**src/rtl/fft_peak_finder.sv**
```systemverilog
`default_nettype none
// ============================================================================
// Module      : fft_peak_finder
// Description : Scans a streamed FFT magnitude frame, tracks the strongest bin
//               inside the search window and reports the 5-bit compressed
//               peak magnitude plus its bin index once per completed frame.
// Revision    : 1.0 - initial release
// ============================================================================
module fft_peak_finder #(
    parameter int N_BINS    = 256,  // bins per frame (2..256)
    parameter int SKIP_LOW  = 2,    // bins below this index never win
    parameter int SCAN_BINS = 128,  // bins at or above this index never win
    parameter int SHIFT     = 6     // peak magnitude right shift before saturation
) (
    input  logic        clk,
    input  logic        rst,          // asynchronous, active-low
    input  logic        i_valid,
    input  logic        i_sop,
    input  logic [15:0] i_magn,
    output logic        o_valid,
    output logic [4:0]  o_magn,
    output logic [7:0]  o_max_id,
    output logic        o_frame_err
);

    localparam logic [1:0] ST_IDLE = 2'd0;
    localparam logic [1:0] ST_SCAN = 2'd1;
    localparam logic [1:0] ST_DONE = 2'd2;

    localparam logic [7:0] LAST_BIN = 8'(N_BINS - 1);
    // Window bounds held in 9 bits so SCAN_BINS = 256 is representable.
    localparam logic [8:0] WIN_LO   = 9'(SKIP_LOW);
    localparam logic [8:0] WIN_HI   = 9'(SCAN_BINS);

    logic [1:0]  state;
    logic [7:0]  bin_cnt;
    logic [15:0] best_mag;
    logic [7:0]  best_id;

    logic        start;
    logic        in_scan;
    logic        accept;
    logic        abort;
    logic        last_beat;
    logic        in_window;
    logic        take;
    logic [7:0]  eval_idx;
    logic [7:0]  base_id;
    logic [15:0] base_mag;
    logic [7:0]  next_id;
    logic [15:0] next_mag;
    logic [15:0] shifted;
    logic [4:0]  magn_sat;

    // Beat classification and peak comparison; a sop beat is always bin 0
    // evaluated against a cleared best, whichever state it arrives in.
    always_comb begin
        start     = i_valid & i_sop;
        in_scan   = (state == ST_SCAN);
        accept    = start | (in_scan & i_valid);
        abort     = in_scan & start;
        last_beat = in_scan & i_valid & ~i_sop & (bin_cnt == LAST_BIN);

        eval_idx  = start ? 8'd0  : bin_cnt;
        base_mag  = start ? 16'd0 : best_mag;
        base_id   = start ? 8'd0  : best_id;

        in_window = ({1'b0, eval_idx} >= WIN_LO) && ({1'b0, eval_idx} < WIN_HI);
        // Strict compare keeps the lowest index on ties.
        take      = in_window && (i_magn > base_mag);
        next_mag  = take ? i_magn   : base_mag;
        next_id   = take ? eval_idx : base_id;

        shifted   = next_mag >> SHIFT;
        magn_sat  = (shifted > 16'd31) ? 5'd31 : shifted[4:0];
    end

    // Frame state: any sop enters SCAN, the last bin enters DONE for one cycle.
    always_ff @(posedge clk or negedge rst) begin
        if (!rst) begin
            state <= ST_IDLE;
        end else if (start) begin
            state <= ST_SCAN;
        end else if (last_beat) begin
            state <= ST_DONE;
        end else if (!in_scan) begin
            state <= ST_IDLE;
        end
    end

    // Bin counter: points at the index of the next beat to be evaluated.
    always_ff @(posedge clk or negedge rst) begin
        if (!rst) begin
            bin_cnt <= 8'd0;
        end else if (start) begin
            bin_cnt <= 8'd1;
        end else if (last_beat) begin
            bin_cnt <= 8'd0;
        end else if (in_scan && i_valid) begin
            bin_cnt <= bin_cnt + 8'd1;
        end
    end

    // Running best over the accepted beats of the current frame.
    always_ff @(posedge clk or negedge rst) begin
        if (!rst) begin
            best_mag <= 16'd0;
            best_id  <= 8'd0;
        end else if (accept) begin
            best_mag <= next_mag;
            best_id  <= next_id;
        end
    end

    // Result registers: loaded from the final comparison so the last bin
    // counts and o_valid coincides with the DONE cycle.
    always_ff @(posedge clk or negedge rst) begin
        if (!rst) begin
            o_valid     <= 1'b0;
            o_frame_err <= 1'b0;
            o_magn      <= 5'd0;
            o_max_id    <= 8'd0;
        end else begin
            o_valid     <= last_beat;
            o_frame_err <= abort;
            if (last_beat) begin
                o_magn   <= magn_sat;
                o_max_id <= next_id;
            end
        end
    end

endmodule
`default_nettype wire

```
**config.mk**
```make
export PLATFORM = ihp-sg13g2
export DESIGN_NAME = fft_peak_finder
export DESIGN_NICKNAME = d
export VERILOG_FILES = /design/src/rtl/fft_peak_finder.sv
export SDC_FILE = /design/constraint.sdc
export NUM_CORES = 1
export LEC_CHECK = 0
export BUFFER_PORTS_ARGS = -buffer_cell sg13g2_buf_2
export CAP_MARGIN = 20
export CORE_MARGIN = 35
export CORE_UTILIZATION = 58
export DETAILED_ROUTE_END_ITERATION = 8
export PLACE_DENSITY = 0.87
export SYNTH_ARGS = -nofsm -noshare
export SYNTH_HDL_FRONTEND = slang
export SYNTH_SLANG_ARGS = --single-unit
```
**constraint.sdc**
```tcl
create_clock -name clk -period 1.6 [get_ports clk]
set_input_delay 0.08 -clock clk [delete_from_list [all_inputs] [get_ports clk]]
set_output_delay 0.08 -clock clk [all_outputs]
set_load 0.01 [all_outputs]
```
## After elaboration in Yosys (flattened, before gate mapping)

Cells that the tools add are included.

| operators by class | value |
|---|---|
| order comparisons | 4 |
| reduce and logical (&&, ||, !) cells | 4 |
| multiplexer cells | 12 |
| equal/unequal tests | 3 |
| $add $sub $neg | 1 |
| bitwise gates (word level) | 7 |

Operators with widths:

| cell | count |
|---|---|
| 2-to-1 mux 8 bit | 6 |
| 2-to-1 mux 16 bit | 2 |
| greater-than comparator 16 bit | 1 |
| greater-than comparator 10 x 5 -> 1 bit (second input constant) | 1 |
| adder 8 x 1 -> 8 bit (second input constant) | 1 |
| equality test 8 bit (second input constant) | 1 |
| >= comparator 8 x 2 -> 1 bit (second input constant) | 1 |
| < comparator 8 bit (second input constant) | 1 |
| 2-to-1 mux 2 bit | 3 |
| AND 1 bit | 5 |
| 2-to-1 mux 5 bit | 1 |
| logical AND 1 bit | 3 |
| != test 3 x 2 -> 1 bit (second input constant) | 1 |
| nonzero test 3 bit | 1 |
| equality test 2 x 1 -> 1 bit (second input constant) | 1 |
| inverter 1 bit | 1 |
| OR 1 bit | 1 |

| storage, ports and cells | value |
|---|---|
| output and inout bits | 15 |
| register bits after elaboration | 49 |
| logic and storage cells | 39 |

## Depth between registers and ports, before layout

Gate-level depths: netlist of run 1.

| depth | value |
|---|---|
| depth after elaboration | 8 |
| mapped depth | 12 |

## Least setup slack after synthesis of run 1

No wires, ideal clock.

| timing path | value |
|---|---|
| path kind | flip-flop to flip-flop |
| from | reg best_mag[10] |
| to | reg best_mag[2] |
| cell stages (with the launch flop) | 11 |
| path buffers | 2 |
| setup slack | 0.266 ns |
| setup time | 0.118 ns |
| period minus slack after synthesis | 1.334 ns |
| arrival time | 1.216 ns |
| path through | dfrbpq_1 nor4_1 a221oi_1 o21ai_1 or2_1 nand3_1 nand3_1 nand3_1 buf_8 buf_16 mux2_1 |

| between the ends | value |
|---|---|
| word-level cells in the longest chain between the ends | 4 |

RTL lines:

| what | RTL line | source |
|---|---|---|
| start, declared | 37 | `logic [15:0] best_mag;` |
| start signal, assigned | 110 | `best_mag <= next_mag;` |
| 2-to-1 mux 16 bit | 65 | `base_mag = start ? 16'd0 : best_mag;` |
| greater-than comparator 16 bit | 70 | `take = in_window && (i_magn > base_mag);` |
| logical AND 1 bit | 70 |  |
| 2-to-1 mux 16 bit | 71 | `next_mag = take ? i_magn : base_mag;` |

Every way passes these cells.
A chain may end at the register's enable or synchronous reset.

## Final worst setup path of run 1

| timing path | value |
|---|---|
| from | reg best_mag[0] |
| to | reg best_id[2] |

| between the ends | value |
|---|---|
| word-level cells in the longest chain between the ends | 4 |

RTL lines:

| what | RTL line | source |
|---|---|---|
| 2-to-1 mux 16 bit | 65 |  |
| greater-than comparator 16 bit | 70 |  |
| logical AND 1 bit | 70 |  |
| 2-to-1 mux 8 bit | 72 | `next_id = take ? eval_idx : base_id;` |
| end signal, assigned | 111 | `best_id <= next_id;` |
| end, declared | 38 | `logic [7:0] best_id;` |

Every way passes these cells.

==> key figures, run 1 <==
Yosys
  – Syn. warnings: 1
  – Dominant cell type by area after synthesis: dfrbpq_1
  – Dominant cell by count in the synthesized netlist: dfrbpq_1
  – Number of synthesized register bits: 49
  – Most common flop cell mapped by yosys: dfrbpq_1
  – Post-synthesis cell count: 264
  – Synth cell count leaders: dfrbpq_1, o21ai_1, mux2_1
  – Cell Area, Synth: 4790 um2
  – Post-Syn Nets: 284
  – Syn Area/Cell: 18.14 um2
  – Top cells by area, synth: dfrbpq_1, mux2_1, o21ai_1
  – Top cell type's share of synthesized area: 50.12%
  – Seq/Total Area, Yosys: 50.12%
  – Distinct cells, synth: 35

Place
  – Post-place instance area: 5135 um2
  – Hpwl dp: 6705 um
  – Dpl cells: 316
  – Placer's final routability congestion estimate: 0.4874
  – I/O Buffers: 34

STA
  – Max-fanout violation count: 0
  – Worst Hold Slack: 46.23 ps
  – Final hold vios: 0
  – Setup TNS: 0 ps
  – Tcrit/Tclk final: 95.83%
  – Layout Skew: 6.474 ps
  – F_max: 0.6522 GHz
  – Slew Viols, Final: 0
  – Worst Max-Slew Pin Slew: 321.8 ps
  – Final setup fails: 0
  – Slew margin rel.: 87.17%
  – Post-layout min period: 1533 ps

Clock tree
  – Root Buffer: buf_4
  – CTS buffer count: 9
  – Clock Pin Slew Worst Setup and Hold Paths: 50 ps
  – Number of hold buffers added after cts: 0
  – Clock buffer depth: 2
  – Clock Sink Count: 49
  – Depth of the CTS H-tree: 3
  – CTS tree: built
  – Worst-Skew Late Latency: 230 ps

Routing
  – Via count: 2,068
  – Top routing layer in use: Metal4
  – # DRC: 0
  – Detailed-routed wire length on Metal3: 3729 um
  – Via density: 6.192
  – Antenna Violating Nets Remaining: 0
  – Final wirelength: 8421 um
  – Initial DRC count: 122
  – Wire per inst: 25.21 um
  – Metal2 wire length: 4454 um
  – Drt first pass iters: 4
  – Metal4 Routed Length: 237 um

Critical path
  – CP Max Fanout: 8
  – Worst setup EP type: flop
  – Cell Chain, Critical Path: nor2b_1, nand3b_1, o21ai_1, a22oi_1, nor3_1, nand4_1, nand3_1, buf_4, buf_4, mux2_1
  – Cell mode on critical path: buf_4
  – Crit path kind: flop to flop
  – CP Data Arrival Time: 1650 ps
  – Critical Path Slowest Stage Cell: dfrbpq_1
  – Crit start category: flop
  – CP max stage delay: 220 ps
  – CP Data Required Time: 1710 ps

Layout
  – Filler cell count: 368
  – Post-layout net count: 349
  – Final core utilization: 67.89%
  – Ratio of cells with drive above 1 in the final layout: 19.16%
  – Register area: 2402 um2
  – Area of all placed cells without fillers: 5354 um2
  – Area delta synth->final: 11.78%
  – # diodes: 0
  – Area of the multi-input gates: 2083 um2
  – Non-filler cells, final: 334

Floorplan
  – Chip Width: 160.9 um
  – Die area: 25,880 um2
  – I/O pins: 35
  – Die Y: 160.9 um
  – Tap cells: 0
  – Starting Density: 60.73%
  – Core area: 7887 um2
  – Row count: 23

Global routing
  – Vias in the first global route: 2,117
  – GRT Util Overall: 4.341%
  – Initial antenna violation count: 0
  – Global-route wire length before repair: 12,960 um
  – Largest net degree at the start of global routing: 9
  – Remaining Overflow, GRT: 0

Flow run
  – Maxcap violations: 0

Run status
  – Status: completed

Power and ir drop
  – Pwr dens: 588.8 nW/um2
  – LEAKAGE: 191.5 nW
  – Worst VDD drop: 6545 uV

Worst hold path
  – Hold WC Path Type: input pin to flop
==> final timing paths <==
kind | from | endpoint | slack, ps | cells after the start
max reg2reg | best_mag[0] | best_id[2] | 70 | 10
max | best_mag[0] | best_id[2] | 70 | 10
max in group asynchronous | rst | o_max_id[6] | 1000 | 3
min reg2reg | best_id[7] | best_id[7] | 280 | 1
min in group asynchronous | rst | best_mag[15] | 80 | 1
min | i_magn[9] | best_mag[9] | 50 | 2
==> registers in the layout, summed over array words and instances, names as in the netlist <==
register and cells:
state 2, o_frame_err 1, bin_cnt 8, o_magn 5
best_id 8, o_valid 1, o_max_id 8, best_mag 16
==> kinds of logic after synthesis <==
group | share of synthesized area [%]
simple gates | 20.15
xor+xnor | 2.424
mux | 11.89
buf+inv | 6.629
compound gates | 8.784
flops | 50.12
==> routing by layer <==
layer	vias up	track usage (%)
Metal5	-	0
Metal3	44	6.680
Metal4	0	0.06775
Metal1	1080	-
Metal2	944	11.08
==> worst max-delay path: cells and delay by family (launching register included) <==
| family | cells | cell delay, ps |
|---|---|---|
| muxes | 1 | 170 |
| DFF | 1 | 220 |
| and+or+nand+nor | 5 | 620 |
| AOI/OAI and AO/OA | 2 | 170 |
| buffers and inverters | 2 | 230 |
==> report_power, final <==
group	switching, mW	internal (mW)	total [mW]
clock	0.279	0.221	0.500
combinational	0.291	0.334	0.624
sequential	0.118	1.91	2.03
==> cells in the final DEF, fill, tap and decap left out, types with 3 or more instances in the layout <==
cell      instances
a21oi_1           5
a221oi_1          3
a22oi_1           5
and2_1           19
and3_1            3
buf_1            21
buf_2            35
buf_4            14
buf_8             3
dfrbpq_1         48
inv_1            23
mux2_1           27
mux2_2            4
nand2_1          14
nand2b_1         15
nand3_1           9
nand4_1           5
nor2_1           23
nor2b_1           4
nor3_1            4
o21ai_1          29
xnor2_1           5
xor2_1            3
==> stage by stage <==
step	worst slack, ps	power [mW]
final	66.73	3.153
after global placement	95.34	2.622
after floorplan	265.6	2.530
after CTS	27.68	3.144
after detailed placement	-12.80	2.648
after global routing	-3.073	3.278
==> final cells by class <==
class / count / area share, %
Sequential cell: 49 / 44.87
Multi-Input combinational cell: 189 / 38.90
Timing Repair Buffer: 64 / 11.45
Clock buffer: 9 / 2.440
Inverter: 16 / 1.627
Clock inverter: 7 / 0.7116
==> timing repair <==
item	CTS	global route
gates resized for setup	1	4
pin swaps	0	1
setup endpoints to repair	15	22
cloned	0	0
setup buffers	0	2
Power figures use the tool's default switching activity.
==> run 2: changes to the inputs <==
--- a/config.mk
+++ b/config.mk
@@ -5,7 +5,7 @@
 export SDC_FILE = /design/constraint.sdc
 export NUM_CORES = 1
 export LEC_CHECK = 0
-export BUFFER_PORTS_ARGS = -buffer_cell sg13g2_buf_2
+export BUFFER_PORTS_ARGS = -buffer_cell sg13g2_buf_4
 export CAP_MARGIN = 20
 export CORE_MARGIN = 35
 export CORE_UTILIZATION = 58
==> key figures, run 2 (synthesis gave the netlist of run 1 again) <==
STA
  – Layout Skew: 6.187 ps (-0.2863 ps)
  – Setup TNS: 0 ps (unchanged)
  – Worst Max-Slew Pin Slew: 221.2 ps (-100.7 ps)
  – Slew Viols, Final: 0 (unchanged)
  – Final setup fails: 0 (unchanged)
  – Max-fanout violation count: 0 (unchanged)
  – F_max: 0.6734 GHz (+3.3%)
  – Final hold vios: 0 (unchanged)
  – Post-layout min period: 1485 ps (-48.34 ps)
  – RSZ-0062 raised after global routing: false
  – Tcrit/Tclk final: 92.81% (-3.0 points)
  – Slew margin rel.: 91.18% (+4.0 points)

Global routing
  – GRT Util Overall: 4.438% (+0.098 points)
  – Vias in the first global route: 2,029 (-4.2%)
  – Remaining Overflow, GRT: 0 (unchanged)
  – Largest net degree at the start of global routing: 9 (unchanged)
  – Global-route wire length before repair: 13,150 um (+1.4%)
  – Initial antenna violation count: 0 (unchanged)

Routing
  – Via count: 2,034 (-1.6%)
  – Final wirelength: 8535 um (+1.4%)
  – Drt first pass iters: 4 (unchanged)
  – Wire per inst: 25.71 um (+2.0%)
  – Initial DRC count: 94 (-23%)
  – Via density: 6.127 (-1.1%)
  – # DRC: 0 (unchanged)
  – Antenna Violating Nets Remaining: 0 (unchanged)

Layout
  – # diodes: 0 (unchanged)
  – Area delta synth->final: 14.58%
  – Max reg flops: 16 (unchanged)
  – Post-layout net count: 347 (-0.57%)
  – Filler cell count: 381 (+3.5%)
  – Largest register by flop count: best_mag
  – Area of the multi-input gates: 2087 um2 (+0.17%)
  – Most frequent cells in the layout: dfrbpq_1, buf_4, o21ai_1, mux2_1
  – Area of all placed cells without fillers: 5489 um2 (+2.5%)
  – Ratio of cells with drive above 1 in the final layout: 18.98% (-0.19 points)
  – Register area: 2402 um2 (unchanged)
  – Commonest non-fill, non-tap cell in the layout: dfrbpq_1

Power and ir drop
  – Overall power: 3.141 mW (-0.36%)
  – Pwr dens: 572.3 nW/um2 (-2.8%)
  – Worst VDD drop: 4346 uV (-34%)
  – LEAKAGE: 181.5 nW (-5.2%)

Place
  – I/O Buffers: 34 (unchanged)
  – Placer's final routability congestion estimate: 0.4873 (about the same)
  – Post-place instance area: 5287 um2 (+3.0%)
  – Hpwl dp: 6675 um (-0.44%)

Clock tree
  – CTS tree: built
  – CTS buffer count: 9 (unchanged)
  – Worst-Skew Late Latency: 230 ps (about the same)
  – Clock buffer depth: 2 (unchanged)
  – Clock Sink Count: 49 (unchanged)
  – Clock Pin Slew Worst Setup and Hold Paths: 50 ps (about the same)
  – Depth of the CTS H-tree: 3 (unchanged)
  – Root Buffer: buf_4

Floorplan
  – Die Y: 160.9 um (unchanged)
  – Row count: 23 (unchanged)
  – Tap cells: 0 (unchanged)
  – Starting Density: 60.73% (unchanged)
  – Core area: 7887 um2 (unchanged)
  – Chip Width: 160.9 um (unchanged)
  – I/O pins: 35 (unchanged)
  – Die area: 25,880 um2 (unchanged)

Critical path
  – Worst setup EP type: flop
  – Cell mode on critical path: nand3_1
  – WP buf/inv: 3 (+1)
  – CP max stage delay: 240 ps (+20 ps)
  – Critical path's top delay family: simple AND/OR/NAND/NOR gates
  – Critical Path Slowest Stage Cell: or4_2
  – Cell Chain, Critical Path: inv_1, o21ai_1, a221oi_1, or4_2, nand3_1, nand3_1, nand3_1, buf_4, buf_2, mux2_2
  – CP Data Arrival Time: 1600 ps (-50 ps)
  – CP Max Fanout: 6 (-2)
  – Crit start category: flop
  – Crit path kind: flop to flop
  – CP Data Required Time: 1720 ps (about the same)

Flow run
  – Maxcap violations: 0 (unchanged)

Worst hold path
  – Hold WC Path Type: input pin to flop

Run status
  – Status: completed
==> run 2: where the power goes <==
part           total [mW]  internal (mW)  switching (mW)
logic               0.626          0.337           0.289
registers            2.03           1.91           0.120
clock network       0.484          0.220           0.264
total                3.14           2.47           0.673
==> run 2: repair_timing <==
item                                    CTS  global route
hold buffers                              0             0
setup buffers                             0             1
gates resized for setup                   0             4
endpoints found under the setup margin    0            24
==> run 2: cell type report <==
cell class                      instances  share of cell area, %
Sequential cell                        49                  43.77
Multi-Input combinational cell        189                  38.02
Timing Repair Buffer                   62                  13.55
Clock buffer                            9                  2.380
Inverter                               16                  1.587
Clock inverter                          7                 0.6942
==> run 2: metrics by stage <==
| step | setup slack [ps] | hold slack (ps) | instances | util (%) |
|---|---|---|---|---|
| 2_1_floorplan | 265.6 | 177.0 | 264 | - |
| 3_3_place_gp | 52.92 | 269.1 | 315 | 67.03 |
| 3_5_place_dp | -45.15 | 279.9 | 315 | 67.03 |
| 4_1_cts | 5.102 | 30.36 | 331 | 69.17 |
| 5_1_grt | 4.625 | 16.94 | 332 | 69.59 |
| 6_report | 115.1 | 41.65 | 332 | 69.59 |
==> run 2: metal layers <==
layer | track usage, % | wire [um] | vias to the layer above
Metal1 | - | - | 1077
Metal2 | 11.96 | 4650 | 898
Metal3 | 6.385 | 3457 | 59
Metal4 | 0 | 427 | 0
Metal5 | 0 | 0 | -
==> run 2: final timing paths <==
path                              from           end  slack (ps)  cells after the start
min                          i_magn[8]   best_mag[8]          40                      2
min in group asynchronous          rst   best_mag[4]          50                      1
max reg2reg                best_mag[5]  best_mag[15]         120                     10
min reg2reg                 best_id[7]    best_id[7]         290                      1
max in group asynchronous          rst    bin_cnt[7]        1030                      3
max                        best_mag[5]  best_mag[15]         120                     10
==> run 3: changes to the inputs <==
--- a/config.mk
+++ b/config.mk
@@ -5,12 +5,14 @@
 export SDC_FILE = /design/constraint.sdc
 export NUM_CORES = 1
 export LEC_CHECK = 0
-export BUFFER_PORTS_ARGS = -buffer_cell sg13g2_buf_4
+export BUFFER_PORTS_ARGS = -buffer_cell sg13g2_buf_2
 export CAP_MARGIN = 20
 export CORE_MARGIN = 35
 export CORE_UTILIZATION = 58
 export DETAILED_ROUTE_END_ITERATION = 8
+export MAX_ROUTING_LAYER = Metal4
 export PLACE_DENSITY = 0.87
+export RECOVER_POWER = 50
 export SYNTH_ARGS = -nofsm -noshare
 export SYNTH_HDL_FRONTEND = slang
 export SYNTH_SLANG_ARGS = --single-unit
==> key figures, run 3 (synthesis gave the netlist of run 1 again) <==
Run status
  – Status: completed

Global routing
  – Remaining Overflow, GRT: 0 (unchanged)
  – GRT Util Overall: 5.991% (+1.6 points)
  – Global-route wire length before repair: 12,970 um (-1.4%)
  – Initial antenna violation count: 0 (unchanged)
  – Largest net degree at the start of global routing: 9 (unchanged)
  – Vias in the first global route: 2,130 (+5.0%)

Routing
  – Antenna Violating Nets Remaining: 0 (unchanged)
  – Via count: 2,035 (+0.049%)
  – # DRC: 0 (unchanged)
  – Wire per inst: 25.34 um (-1.4%)
  – Initial DRC count: 118 (+26%)
  – Final wirelength: 8437 um (-1.1%)
  – Drt first pass iters: 4 (unchanged)
  – Via density: 6.111 (-0.25%)

Layout
  – # diodes: 0 (unchanged)
  – Max reg flops: 16 (unchanged)
  – Filler cell count: 370 (-2.9%)
  – Post-layout net count: 348 (+0.29%)
  – Register area: 2402 um2 (unchanged)
  – Area delta synth->final: 11.63%
  – Area of the multi-input gates: 2083 um2 (-0.17%)
  – Ratio of cells with drive above 1 in the final layout: 17.72% (-1.3 points)
  – Most frequent cells in the layout: dfrbpq_1, buf_2, o21ai_1, mux2_1, buf_1
  – Final core utilization: 67.79% (-1.8 points)
  – Largest register by flop count: best_mag
  – Area of all placed cells without fillers: 5347 um2 (-2.6%)
  – Non-filler cells, final: 333 (+0.30%)
  – Commonest non-fill, non-tap cell in the layout: dfrbpq_1

Critical path
  – CP Data Arrival Time: 1650 ps (+50 ps)
  – CP Max Fanout: 7 (+1)
  – CP endpoint: best_mag[14]
  – Critical Path Start: best_mag[0]
  – CP Data Required Time: 1720 ps (about the same)
  – Worst setup EP type: flop
  – Worst flop-to-flop path endpoint: best_mag[14]
  – Crit path kind: flop to flop
  – Crit start category: flop
  – Cell depth of the worst flop-to-flop path: 10 (unchanged)
  – Reg2reg setup slack: 70 ps (-40 ps)
  – Reg2reg start: best_mag[0]

STA
  – Layout Skew: 8.508 ps (+2.321 ps)
  – Slew Viols, Final: 0 (unchanged)
  – Slew margin rel.: 87.47% (-3.7 points)
  – Worst Max-Slew Pin Slew: 314.1 ps (+92.97 ps)
  – Post-layout min period: 1529 ps (+44.42 ps)
  – Final hold vios: 0 (unchanged)
  – Tcrit/Tclk final: 95.58% (+2.8 points)
  – Max-fanout violation count: 0 (unchanged)
  – Final setup fails: 0 (unchanged)
  – F_max: 0.6539 GHz (-2.9%)

Place
  – Placer's final routability congestion estimate: 0.6000 (+23%)
  – I/O Buffers: 34 (unchanged)
  – Dpl cells: 316 (+0.32%)
  – Hpwl dp: 6705 um (+0.45%)
  – Post-place instance area: 5135 um2 (-2.9%)

Clock tree
  – Root Buffer: buf_4
  – CTS tree: built
  – CTS buffer count: 9 (unchanged)
  – Worst-Skew Late Latency: 230 ps (about the same)
  – Clock buffer depth: 2 (unchanged)
  – Number of hold buffers added after cts: 0 (unchanged)
  – Depth of the CTS H-tree: 3 (unchanged)
  – Clock Pin Slew Worst Setup and Hold Paths: 50 ps (about the same)
  – Clock Sink Count: 49 (unchanged)

Floorplan
  – Chip Width: 160.9 um (unchanged)
  – I/O pins: 35 (unchanged)
  – Tap cells: 0 (unchanged)
  – Starting Density: 60.73% (unchanged)
  – Row count: 23 (unchanged)
  – Core area: 7887 um2 (unchanged)
  – Die area: 25,880 um2 (unchanged)
  – Die Y: 160.9 um (unchanged)

Power and ir drop
  – LEAKAGE: 191.8 nW (+5.6%)
  – Pwr dens: 590.4 nW/um2 (+3.2%)
  – Worst VDD drop: 6596 uV (+52%)

Flow run
  – Maxcap violations: 0 (unchanged)

Worst hold path
  – Hold WC Path Type: input pin to flop
## run 3: area by class of cell
class                      count  share of cell area, %
clock inverter                 7                 0.7126
sequential                    49                  44.93
multi-input combinational    189                  38.95
inverter                      16                  1.629
timing repair buffer          63                  11.33
clock buffer                   9                  2.443
## run 3: power breakdown
part | switching (mW) | internal (mW)
Combinational | 0.289 | 0.335
Sequential | 0.122 | 1.91
Clock | 0.279 | 0.221
Total | 0.691 | 2.47
## run 3: metrics by stage
step / worst slack, ps / power [mW] / hold WS (ps) / setup TNS, ps
floorplan: 265.6 / 2.530 / 177.0 / 0
global placement: 95.34 / 2.622 / 269.2 / 0
detailed placement: -12.80 / 2.648 / 271.7 / -59.56
CTS: 27.68 / 3.144 / 38.00 / 0
global route: -9.292 / 3.284 / 25.02 / -45.32
finish: 70.65 / 3.157 / 44.87 / 0
## run 3: worst min path at each step
stage	from	endpoint	slack, ps	cells past startpoint
finish	i_magn[9]	best_mag[9]	40	2
global route	i_magn[9]	best_mag[9]	30	2
CTS	i_magn[9]	best_mag[9]	40	2
detailed placement	best_id[7]	best_id[7]	270	1
global placement	best_id[7]	best_id[7]	270	1
floorplan	rst	best_id[0]	180	0
## run 3: repair_timing
item / in CTS / in global routing
resized for setup: 1 / 5
setup buffers: 0 / 1
endpoints found under the setup margin: 15 / 22
pin swaps: 0 / 1
## run 3: worst max-delay path, cell delays in order (launching register included)
cell and delay, ps:
dfrbpq_1 220, nor2b_1 150, nand3b_1 110, o21ai_1 50, a22oi_1 100, nor3_1 120, nand4_1 150, nand3_1 90
buf_4 120, buf_4 120, mux2_2 180
## run 3: per-layer routing
metal / up-vias / global-route usage (%) / wire length, um
Metal3: 35 / 6.720 / 3711
Metal4: 0 / 0 / 219
Metal5: - / - / 0
Metal2: 923 / 11.06 / 4506
Metal1: 1077 / - / -
